## src/rtl/uart_pkg.sv

```systemverilog
// Shared UART definitions.
// Holds the transmitter FSM state type, the line-level constants and a parity
// helper. The transmitter imports it; the receiver uses the same line levels.
package uart_pkg;

  // Transmitter frame sequencer states. Codes 5..7 are unused and are treated
  // as illegal by the FSM, which recovers to IDLE.
  typedef enum logic [2:0] {
    IDLE   = 3'd0,
    START  = 3'd1,
    DATA   = 3'd2,
    PARITY = 3'd3,
    STOP   = 3'd4
  } tx_state_t;

  // Line levels: the line idles (and stops) high; a start bit pulls it low.
  localparam logic UART_IDLE_LVL  = 1'b1;
  localparam logic UART_START_LVL = 1'b0;

  // Widest supported data field; narrower frames zero-extend to this width.
  localparam int unsigned UART_MAX_DATA_BITS = 8;

  // Parity bit for a zero-extended data word. Even parity is the XOR of all
  // data bits; odd parity is its inverse. Zero padding does not affect it.
  function automatic logic uart_parity(input logic [UART_MAX_DATA_BITS-1:0] data,
                                       input logic                          odd);
    return (^data) ^ odd;
  endfunction

endpackage

```

## src/rtl/uart_transmitter.sv

```systemverilog
// UART transmitter.
// Serialises one word per frame: start bit, DATA_BITS data bits LSB first, an
// optional parity bit, then STOP_BITS stop bits. Bit timing comes entirely from
// the external baud_tick strobe. A one-entry holding register sits in front of
// the shift register so a following word can be accepted while a frame is on
// the line, giving back-to-back frames with no idle bit between them.
//
// Ports:
//   clk        system clock
//   rst        asynchronous active-low reset
//   baud_tick  one-clk strobe per bit period; FSM only moves on these edges
//   tx_valid   producer offers tx_data
//   tx_data    word to send (DATA_BITS wide)
//   tx_ready   holding register empty; word taken on tx_valid & tx_ready
//   tx_serial  registered serial line, idle high
//   tx_busy    FSM is not in IDLE
//   tx_done    one-clk pulse at the end of the last stop bit
module uart_transmitter
  import uart_pkg::*;
#(
  parameter int unsigned DATA_BITS  = 8,  // 5..8
  parameter int unsigned PARITY_EN  = 0,  // 1 = parity bit after the data
  parameter int unsigned PARITY_ODD = 0,  // 1 = odd, 0 = even
  parameter int unsigned STOP_BITS  = 1   // 1 or 2
) (
  input  logic                 clk,
  input  logic                 rst,
  input  logic                 baud_tick,
  input  logic                 tx_valid,
  input  logic [DATA_BITS-1:0] tx_data,
  output logic                 tx_ready,
  output logic                 tx_serial,
  output logic                 tx_busy,
  output logic                 tx_done
);

  localparam int unsigned IDX_W = $clog2(DATA_BITS);
  localparam logic [IDX_W-1:0] LAST_IDX  = IDX_W'(DATA_BITS - 1);
  localparam logic             LAST_STOP = 1'(STOP_BITS - 1);
  localparam logic             USE_PARITY = (PARITY_EN != 0);
  localparam logic             ODD_PARITY = (PARITY_ODD != 0);

  // Sequencer state.
  tx_state_t            state_q, state_d;
  logic [DATA_BITS-1:0] shift_q, shift_d;
  logic [IDX_W-1:0]     bit_idx_q, bit_idx_d;
  logic                 stop_cnt_q, stop_cnt_d;
  logic                 parity_q, parity_d;
  logic                 tx_serial_q, tx_serial_d;
  logic                 tx_done_q, tx_done_d;

  // Holding register.
  logic [DATA_BITS-1:0] hold_q, hold_d;
  logic                 hold_full_q, hold_full_d;

  logic                          accept;
  logic                          consume;
  logic [UART_MAX_DATA_BITS-1:0] hold_ext;

  assign accept = tx_valid & ~hold_full_q;

  // Zero-extend the held word so the parity helper sees a fixed width.
  always_comb begin
    hold_ext                = '0;
    hold_ext[DATA_BITS-1:0] = hold_q;
  end

  // ---------------------------------------------------------------------------
  // Frame sequencer: next state and line value
  // ---------------------------------------------------------------------------
  always_comb begin
    state_d     = state_q;
    shift_d     = shift_q;
    bit_idx_d   = bit_idx_q;
    stop_cnt_d  = stop_cnt_q;
    parity_d    = parity_q;
    tx_serial_d = tx_serial_q;
    tx_done_d   = 1'b0;
    consume     = 1'b0;

    case (state_q)
      IDLE: begin
        if (baud_tick && hold_full_q) begin
          state_d     = START;
          tx_serial_d = UART_START_LVL;
          consume     = 1'b1;
        end
      end

      START: begin
        if (baud_tick) begin
          state_d     = DATA;
          tx_serial_d = shift_q[0];
          bit_idx_d   = '0;
        end
      end

      DATA: begin
        if (baud_tick) begin
          if (bit_idx_q == LAST_IDX) begin
            if (USE_PARITY) begin
              state_d     = PARITY;
              tx_serial_d = parity_q;
            end else begin
              state_d     = STOP;
              tx_serial_d = UART_IDLE_LVL;
              stop_cnt_d  = 1'b0;
            end
          end else begin
            // shift_q[0] is on the line now; bit 1 becomes the next bit out.
            shift_d     = shift_q >> 1;
            tx_serial_d = shift_q[1];
            bit_idx_d   = bit_idx_q + 1'b1;
          end
        end
      end

      PARITY: begin
        if (baud_tick) begin
          state_d     = STOP;
          tx_serial_d = UART_IDLE_LVL;
          stop_cnt_d  = 1'b0;
        end
      end

      STOP: begin
        if (baud_tick) begin
          if (stop_cnt_q == LAST_STOP) begin
            tx_done_d = 1'b1;
            if (hold_full_q) begin
              // Next word is waiting: go straight to its start bit.
              state_d     = START;
              tx_serial_d = UART_START_LVL;
              consume     = 1'b1;
            end else begin
              state_d     = IDLE;
              tx_serial_d = UART_IDLE_LVL;
            end
          end else begin
            stop_cnt_d = stop_cnt_q + 1'b1;
          end
        end
      end

      default: begin
        // Unused encodings recover immediately, tick or not.
        state_d     = IDLE;
        tx_serial_d = UART_IDLE_LVL;
      end
    endcase

    // Moving the held word into the shift register also fixes its parity.
    if (consume) begin
      shift_d  = hold_q;
      parity_d = uart_parity(hold_ext, ODD_PARITY);
    end
  end

  // ---------------------------------------------------------------------------
  // Holding register: accept and consume never coincide because accept needs
  // the register empty and consume needs it full.
  // ---------------------------------------------------------------------------
  always_comb begin
    hold_d      = hold_q;
    hold_full_d = hold_full_q;
    if (consume) begin
      hold_full_d = 1'b0;
    end else if (accept) begin
      hold_d      = tx_data;
      hold_full_d = 1'b1;
    end
  end

  // ---------------------------------------------------------------------------
  // State registers
  // ---------------------------------------------------------------------------
  always_ff @(posedge clk or negedge rst) begin
    if (!rst) begin
      state_q     <= IDLE;
      shift_q     <= '0;
      bit_idx_q   <= '0;
      stop_cnt_q  <= 1'b0;
      parity_q    <= 1'b0;
      tx_serial_q <= UART_IDLE_LVL;
      tx_done_q   <= 1'b0;
      hold_q      <= '0;
      hold_full_q <= 1'b0;
    end else begin
      state_q     <= state_d;
      shift_q     <= shift_d;
      bit_idx_q   <= bit_idx_d;
      stop_cnt_q  <= stop_cnt_d;
      parity_q    <= parity_d;
      tx_serial_q <= tx_serial_d;
      tx_done_q   <= tx_done_d;
      hold_q      <= hold_d;
      hold_full_q <= hold_full_d;
    end
  end

  // ---------------------------------------------------------------------------
  // Outputs
  // ---------------------------------------------------------------------------
  assign tx_ready  = ~hold_full_q;
  assign tx_serial = tx_serial_q;
  assign tx_busy   = (state_q != IDLE);
  assign tx_done   = tx_done_q;

endmodule

```

## config.mk

```make
export PLATFORM = asap7
export DESIGN_NAME = uart_transmitter
export DESIGN_NICKNAME = d
export VERILOG_FILES = /design/src/rtl/uart_pkg.sv /design/src/rtl/uart_transmitter.sv
export SDC_FILE = /design/constraint.sdc
export NUM_CORES = 1
export LEC_CHECK = 0
export ABC_AREA = 0
export BUFFER_PORTS_ARGS = -buffer_cell BUFx2_ASAP7_75t_R
export CAP_MARGIN = 10
export CORE_MARGIN = 1.2
export CORE_UTILIZATION = 56
export CORNER = BC
export CTS_CLUSTER_DIAMETER = 20
export DETAILED_ROUTE_END_ITERATION = 6
export PLACE_DENSITY = 0.76
export SLEW_MARGIN = 30
export SYNTH_ARGS = -nofsm -noshare
export SYNTH_HDL_FRONTEND = slang
export SYNTH_SLANG_ARGS = --single-unit
```

## constraint.sdc

```tcl
# times in ps, capacitances in fF
create_clock -name clk -period 430 [get_ports clk]
set_clock_uncertainty 5 [all_clocks]
set_input_delay 43 -clock clk [delete_from_list [all_inputs] [get_ports clk]]
set_output_delay 43 -clock clk [all_outputs]
set_load 10 [all_outputs]
```

==> results of run 1 <==
-- worst max path at each step --
stage | from | end | slack [ps] | depth (start not counted)
3_3_place_gp | state_q[2]$_DFFE_PN0P_ | shift_q[7]$_DFFE_PN0P_ | 246 | 4
4_1_cts | state_q[2]$_DFFE_PN0P_ | tx_busy | 210 | 3
3_5_place_dp | state_q[2]$_DFFE_PN0P_ | shift_q[7]$_DFFE_PN0P_ | 244 | 4
5_1_grt | state_q[2]$_DFFE_PN0P_ | tx_busy | 202 | 3
2_1_floorplan | hold_full_q$_DFFE_PN0P_ | hold_ext[0]$_DFFE_PN0P_ | 237 | 3
6_report | state_q[2]$_DFFE_PN0P_ | tx_busy | 210 | 3
-- flip-flops by register name, summed over array words and instances (netlist names) --
signal and flops:
bit_idx_q 3, hold_ext 8, state_q 3, shift_q 8, tx_done 1, hold_full_q 1
tx_serial 1
-- stage by stage --
stage	area (µm²)	instances	util, %
2_1_floorplan	20.0	141	-
3_3_place_gp	21.3	189	65.2
3_5_place_dp	21.3	189	65.2
4_1_cts	21.7	193	66.1
5_1_grt	21.7	193	66.1
6_report	21.7	193	66.1
-- routing by layer --
metal  global-route usage (%)  up-vias  share of wire (%)
M6                          0        0                  0
M2                       13.1      661                 39
M3                       10.4       66                 49
M7                          0        -                  0
M1                          -      452                  -
M4                       1.83       12                7.5
M5                       1.96        0                3.4
-- worst max-delay path, stage by stage, from the launching register on --
cell and delay (ps):
DFFASRHQNx1 76, AND3x1 26, INVx1 6, BUFx2 25
-- power breakdown --
group	internal (mW)	switching [mW]	total (mW)
Sequential	0.147	0.0535	0.200
Clock	0.0112	0.0283	0.0395
Combinational	0.0903	0.107	0.197
-- kinds of logic (layout without fill, tap and decap cells) --
family,count (synthesis),in the layout
compound gates,32,32
simple gates,39,39
flops,25,25
buf+inv,20,30
other cells,1,25
-- cell type report --
cell class / count / area, µm²
fillers: 187 / 11.1
flip-flops and latches: 25 / 9.48
multi-input cells: 71 / 7.92
well taps: 42 / 1.22
repair buffers: 15 / 1.09
tie cells: 25 / 1.09
inverters: 11 / 0.539
clock buffers: 3 / 0.219
clock inverters: 1 / 0.0875
-- cells in the mapped netlist --
cell,count
DFFASRHQNx1,25
NAND2x1,14
AND3x1,13
INVx1,10
OA21x2,10
AO21x1,7
AOI221x1,7
BUFx2,4
BUFx6f,4
AND4x1,3
OAI21x1,3
OR3x1,3
AND2x2,1
AO32x1,1
AOI21x1,1
AOI22x1,1
BUFx4f,1
INVx5,1
NAND2x2,1
NOR3x2,1
OA211x2,1
OA31x2,1
OR4x1,1
OR4x2,1
OR5x1,1
TIEHIx1,1
==> results.py, run 1 <==
metrics = {
    "outcome": {
        "outcome": "completed",
    },
    "worst_setup_path": {
        "path_class": "reg2out",
        "crit_path_max_fanout": 11,
        "rrSetupSlack_ps": 237,
        "critPathCaptureType": "output pin",
        "r2r-start": "state_q[2]$_DFFE_PN0P_",
        "cp_data_required_time_ps": 382,
        "worstPathArrival_ps": 172,
        "worstReg2RegEnd": "shift_q[7]$_DFFE_PN0P_",
        "setup.worst_path.start_class": "flop",
        "reg2regPathDepth": 4,
    },
    "synth": {
        "syn_avg_cell_area_um2": 0.162,
        "synth_comb_area_leader": "compound AO/OA/AOI/OAI gates",
        "yosys.area_share.adder_pct": 0,
        "synth_cells": 117,
        "synth_cell_types": 26,
        "ys_ff_latch": 25,
        "ys_top_cells_by_area": "DFFASRHQNx1 (50%), AOI221x1 (7.5%), NAND2x1 (6.5%)",
        "synth_top_area_share_pct": 50.0,
        "ys_seq_area_share_pct": 50.0,
        "syn_area_um2": 19.0,
        "synth_xor_area_share_pct": 0,
        "yosys.area.top_type": "DFFASRHQNx1",
        "synth_warnings": 1,
        "synthSimpleGateAreaFrac_pct": 20.0,
        "synth-compound-area-share_pct": 21.8,
    },
    "die": {
        "dieArea_um2": 67.6,
        "core_um2": 32.8,
        "ios": 16,
        "initial_core_util_pct": 57.9,
        "std_cell_rows": 21,
        "die_h_um": 8.22,
        "die_w_um": 8.22,
    },
    "cells_and_area": {
        "antenna_cells": 0,
        "drive_above_1_share_pct": 23.8,
        "final_cell_mix": "DFFASRHQNx1 (25), TIEHIx1 (25), BUFx2 (18)",
        "area_growth_pct": 14.1,
        "nNetsFinal": 164,
    },
    "global_route": {
        "track_usage_pct": 5.53,
        "grt_pass1_vias": 1109,
        "grt_pass1_wl_um": 490,
        "globalRouteOverflowTotal": 0,
        "grt_max_degree": 26,
    },
    "min_path": {
        "hold_path.class": "in2async",
    },
    "drt": {
        "wirelength_um": 293,
        "vias": 1191,
        "drt-m2-wl_um": 115,
        "ant_nets": 0,
        "post_drt_via_cell_ratio": 6.17,
        "m3_length_um": 145,
        "drc_errors": 0,
        "route.m4.wl_um": 22,
        "wl_per_cell_um": 1.52,
        "drt_iter0_drc": 53,
        "dr.pass1.iters": 4,
    },
    "timing": {
        "clock.fmax_mhz": 4550,
        "hold_violations": 0,
        "max-slew-margin-rel_pct": 66.3,
        "min_period_over_period_pct": 51.1,
        "slew_viol_final": 0,
        "finalSetupTns_ps": 0,
        "rsz0062_at_grt": "no",
        "holdWs_ps": 5.11,
        "setup_viol": 0,
        "setup_slack_ps": 210,
        "tightest_slew_ps": 108,
        "fin_crit_ps": 220,
    },
    "placement": {
        "dp_hpwl_um": 218,
        "port_buffers": 15,
        "gp_congestion": 0.455,
        "post-place-ws_ps": 244,
    },
    "clock_tree": {
        "postCtsHoldBufs": 0,
        "clk_pin_slew_worst_paths_ps": 34,
        "cts.sinks": 25,
        "h-tree-depth": 1,
        "clkLatencyLatePin_ps": 38,
        "cts_setup_buffers": 0,
        "cts_tree": "built",
        "cts-buffers-inserted": 3,
        "cts.root.buffer_cell": "BUFx2",
        "cts_resized": 0,
        "clockBufferDepth": 2,
    },
    "power": {
        "powerDensity_nw_per_um2": 20200,
        "ir_drop_mv": 10.5,
        "total_power_mw": 0.437,
        "p_leak_nw": 9.05,
    },
    "job": {
        "drv_cap": 0,
    },
}
No activity file was read; power rests on OpenSTA's default activity.
==> run 2, diff against run 1 <==
- CORE_UTILIZATION: 56 -> 52
- PLACE_DENSITY: 0.76 -> 0.74
- clock period: 430 -> 180 ps (I/O delays scaled with it)
==> results.py, run 2 (synthesis gave the netlist of run 1 again) <==
metrics = {
    "outcome": {
        "outcome": "completed",
    },
    "cells_and_area": {
        "nNetsFinal": 200,
        "drive_above_1_share_pct": 39.0,
        "layout.cells.non_filler": 229,
        "final_cell_mix": "BUFx2 (40), DFFASRHQNx1 (25), TIEHIx1 (25)",
        "antenna_cells": 0,
        "final_core_util_pct": 72.5,
        "final_common_cell": "BUFx2",
        "area_growth_pct": 30.0,
    },
    "global_route": {
        "use_m3_pct": 12.8,
        "grt_pass1_vias": 1314,
        "m4_usage_pct": 1.61,
        "grt_use_m2_pct": 13.7,
        "grt_pass1_wl_um": 570,
        "grt_max_degree": 25,
        "track_usage_pct": 6.21,
        "globalRouteOverflowTotal": 0,
        "busiest_layer": "M2",
    },
    "placement": {
        "post-place-ws_ps": 12.3,
        "gp_congestion": 0.502,
        "dp.cells": 197,
        "port_buffers": 15,
        "dp_hpwl_um": 234,
    },
    "power": {
        "power_frac_clock_pct": 8.2,
        "total_power_mw": 1.15,
        "ir_drop_mv": 10.1,
        "powerDensity_nw_per_um2": 46700,
        "power_frac_seq_pct": 37.7,
        "switching_power_mw": 0.479,
        "p_leak_nw": 11.5,
        "p_int_mw": 0.673,
        "combinationalPowerShare_pct": 54.0,
        "switching_share_pct": 41.6,
    },
    "min_path": {
        "hold_depth": 3,
        "hold_path.class": "in2reg",
        "min-delay-start": "tx_valid",
        "holdPathEnd": "hold_full_q$_DFFE_PN0P_",
    },
    "die": {
        "ios": 16,
        "initial_core_util_pct": 55.8,
        "core_um2": 34.0,
        "die_h_um": 8.44,
        "die_w_um": 8.44,
        "dieArea_um2": 71.2,
        "std_cell_rows": 21,
    },
    "timing": {
        "tightest_slew_ps": 78.8,
        "max-slew-margin-rel_pct": 75.4,
        "setup_viol": 0,
        "min_period_over_period_pct": 95.9,
        "setup_slack_ps": 7.46,
        "slew_viol_final": 0,
        "hold_violations": 0,
        "fin_crit_ps": 173,
        "rsz0062_at_grt": "no",
        "clock.fmax_mhz": 5800,
    },
    "worst_setup_path": {
        "worstPathArrival_ps": 150,
        "worstReg2RegEnd": "shift_q[6]$_DFFE_PN0P_",
        "rrSetupSlack_ps": 8,
        "r2r-start": "bit_idx_q[1]$_DFFE_PN0P_",
        "critPathCaptureType": "output pin",
        "cp_data_required_time_ps": 157,
        "setup.worst_path.start_class": "flop",
        "reg2regPathDepth": 4,
        "path_class": "reg2out",
        "crit_path_max_fanout": 6,
    },
    "clock_tree": {
        "clkLatencyLatePin_ps": 38,
        "cts_tree": "built",
        "cts.sinks": 25,
        "h-tree-depth": 1,
        "cts-buffers-inserted": 3,
        "clockBufferDepth": 2,
        "clk_pin_slew_worst_paths_ps": 33,
        "cts.root.buffer_cell": "BUFx2",
    },
    "drt": {
        "ant_nets": 0,
        "post_drt_via_cell_ratio": 5.92,
        "drt_iter0_drc": 17,
        "drc_errors": 0,
        "dr.pass1.iters": 3,
        "wirelength_um": 331,
        "wl_per_cell_um": 1.45,
        "vias": 1356,
    },
    "job": {
        "drv_cap": 0,
    },
}
run 2: cell types whose count changed in the layout (fill, tap and decap cells not counted), sizes merged:
cell,change
BUF,+36
run 2: layout make-up:
cell class	count	area [µm²]
inverters	11	0.539
flip-flops and latches	25	9.48
clock buffers	3	0.219
tie cells	25	1.09
well taps	42	1.22
repair buffers	51	4.04
fillers	172	9.33
clock inverters	1	0.0875
multi-input cells	71	7.98
run 2: critical path, stage by stage (launching register included):
cell,delay (ps)
DFFASRHQNx1,50
BUFx6f,18
AND3x1,18
INVx1,6
BUFx3,20
run 2: per-layer routing:
metal	share of wire, %	wire length, µm
M7	0	0
M6	0	0
M5	3.3	11
M4	8.5	28
M3	51	170
M2	36	119
run 2: power by group through the flow:
| stage | logic, mW | registers (mW) | clock network (mW) |
|---|---|---|---|
| floorplan | 0.499 | 0.447 | 0 |
| global placement | 0.542 | 0.459 | 0 |
| detailed placement | 0.549 | 0.462 | 0 |
| CTS | 0.608 | 0.435 | 0.0962 |
| global route | 0.649 | 0.442 | 0.101 |
| finish | 0.623 | 0.435 | 0.0947 |
run 2: how the worst max path moves through the flow:
stage	from	end	slack, ps
after floorplan	hold_full_q$_DFFE_PN0P_	shift_q[7]$_DFFE_PN0P_	-0.9
after global placement	state_q[1]$_DFFE_PN0P_	shift_q[6]$_DFFE_PN0P_	15
after detailed placement	state_q[2]$_DFFE_PN0P_	shift_q[6]$_DFFE_PN0P_	12
after CTS	state_q[2]$_DFFE_PN0P_	tx_busy	4
after global routing	state_q[2]$_DFFE_PN0P_	tx_busy	1
final	state_q[2]$_DFFE_PN0P_	tx_busy	7
run 2: repair_timing:
action | 4_1_cts | 5_1_grt
hold buffers | 23 | 0
setup buffers | 3 | 2
setup endpoints to repair | 1 | 1
resized for setup | 1 | 0
pin swaps | 0 | 0
hold endpoints to repair | 36 | 0
run 2: through the flow:
stage               hold slack [ps]  cell area (µm²)  TNS [ps]
finish                         1.60             24.7         0
global route                 0.0460             24.7         0
CTS                            1.17             24.5         0
detailed placement             27.6             22.2         0
global placement               27.3             22.2         0
floorplan                     -12.8             20.2    -0.927
==> run 3, diff against run 2 <==
- RECOVER_POWER: default -> 100
==> results.py, run 3 (synthesis gave the netlist of run 1 again) <==
metrics = {
    "worst_setup_path": {
        "crit_chain": "BUFx6f, AND3x1, INVx1, BUFx3",
        "r2r-start": "state_q[1]$_DFFE_PN0P_",
        "path_class": "reg2out",
        "worst-path-buf-inv": 3,
        "crit_path_max_fanout": 6,
        "cp_slowest_cell": "DFFASRHQNx1",
        "cp_top_family": "flip-flops",
        "worstPathArrival_ps": 149,
        "setup.worst_path.start_class": "flop",
        "reg2regPathDepth": 5,
        "cp_data_required_time_ps": 157,
        "critPathCaptureType": "output pin",
        "rrSetupSlack_ps": 8,
        "worstReg2RegEnd": "shift_q[6]$_DFFE_PN0P_",
        "crit_path_start": "state_q[2]$_DFFE_PN0P_",
        "critPathMaxStageDelay_ps": 50,
    },
    "clock_tree": {
        "cts_tree": "built",
        "cts-buffers-inserted": 3,
        "clkLatencyLatePin_ps": 38,
        "clk_pin_slew_worst_paths_ps": 33,
        "clockBufferDepth": 2,
        "h-tree-depth": 1,
        "cts.root.buffer_cell": "BUFx2",
        "cts.sinks": 25,
    },
    "timing": {
        "rsz0062_at_grt": "no",
        "setup_viol": 0,
        "fin_crit_ps": 172,
        "setup_slack_ps": 7.78,
        "clock.fmax_mhz": 5810,
        "tightest_slew_ps": 107,
        "hold_violations": 1,
        "finalSetupTns_ps": 0,
        "holdWs_ps": -0.142,
        "max-slew-margin-rel_pct": 66.4,
        "min_period_over_period_pct": 95.7,
        "slew_viol_final": 0,
    },
    "placement": {
        "port_buffers": 15,
        "gp_congestion": 0.502,
        "dp_hpwl_um": 234,
        "placed_area_um2": 22.2,
        "post-place-ws_ps": 12.3,
        "dp.cells": 197,
    },
    "cells_and_area": {
        "final_core_util_pct": 72.0,
        "antenna_cells": 0,
        "area_growth_pct": 29.1,
        "design_area_um2": 24.5,
        "final_common_cell": "BUFx2",
        "layout.cells.non_filler": 229,
        "drive_above_1_share_pct": 38.5,
        "nNetsFinal": 200,
        "final_cell_mix": "BUFx2 (44), DFFASRHQNx1 (25), TIEHIx1 (25)",
    },
    "die": {
        "ios": 16,
        "die_h_um": 8.44,
        "die_w_um": 8.44,
        "std_cell_rows": 21,
        "dieArea_um2": 71.2,
        "core_um2": 34.0,
        "initial_core_util_pct": 55.8,
    },
    "global_route": {
        "globalRouteOverflowTotal": 0,
        "grt_pass1_vias": 1314,
        "track_usage_pct": 6.21,
        "grt_pass1_wl_um": 570,
        "grt_max_degree": 25,
    },
    "drt": {
        "drt-m2-wl_um": 119,
        "m3_length_um": 170,
        "drc_errors": 0,
        "ant_nets": 0,
        "dr.pass1.iters": 3,
        "wirelength_um": 331,
        "post_drt_via_cell_ratio": 5.93,
        "wl_per_cell_um": 1.45,
        "drt_iter0_drc": 17,
        "vias": 1357,
        "route.m4.wl_um": 29,
    },
    "outcome": {
        "violations": "negative hold slack",
        "outcome": "finished with violations",
    },
    "power": {
        "p_leak_nw": 11.2,
        "total_power_mw": 1.14,
        "ir_drop_mv": 10.1,
        "powerDensity_nw_per_um2": 46400,
    },
    "min_path": {
        "hold_depth": 3,
        "hold_path.class": "in2reg",
        "min-delay-start": "tx_valid",
        "holdPathEnd": "hold_full_q$_DFFE_PN0P_",
    },
    "job": {
        "drv_cap": 0,
    },
}
[run 3: where the power goes]
part           total (mW)  internal (mW)  switching [mW]
Combinational       0.609          0.285           0.324
Clock              0.0945         0.0269          0.0676
Sequential          0.433          0.350          0.0834
Total                1.14          0.662           0.475
[run 3: worst min-delay path: stages]
cell and delay (ps):
BUFx2 10, BUFx2 13, OA21x2 16
[run 3: metal layers]
layer	track usage [%]	share of wire, %	vias to the layer above
M7	0	0	-
M6	0	0	0
M5	2.24	3.3	0
M4	1.61	8.8	12
M3	12.8	51	79
M2	13.7	36	742
M1	-	-	524
[run 3: final cells by class]
cell class	count	area [µm²]
Sequential cell	25	9.48
Multi-Input combinational cell	71	7.92
Clock inverter	1	0.0875
Clock buffer	3	0.219
Inverter	11	0.539
Fill cell	173	9.51
Tap cell	42	1.22
Timing Repair Buffer	51	3.92
Tie cell	25	1.09
[run 3: worst max-delay path by stage]
stage / to / slack, ps / depth (start not counted)
2_1_floorplan: shift_q[7]$_DFFE_PN0P_ / -0.9 / 5
3_3_place_gp: shift_q[6]$_DFFE_PN0P_ / 15 / 4
3_5_place_dp: shift_q[6]$_DFFE_PN0P_ / 12 / 5
4_1_cts: tx_busy / 4 / 4
5_1_grt: tx_busy / 2 / 4
6_report: tx_busy / 8 / 4
[run 3: what timing repair did]
item / 4_1_cts / 5_1_grt
setup endpoints to repair: 1 / 1
pin swaps: 0 / 0
hold buffers: 23 / 0
gates resized for setup: 1 / 0
gates cloned: 0 / 0
setup buffers: 3 / 2
endpoints found under the hold margin: 36 / 0
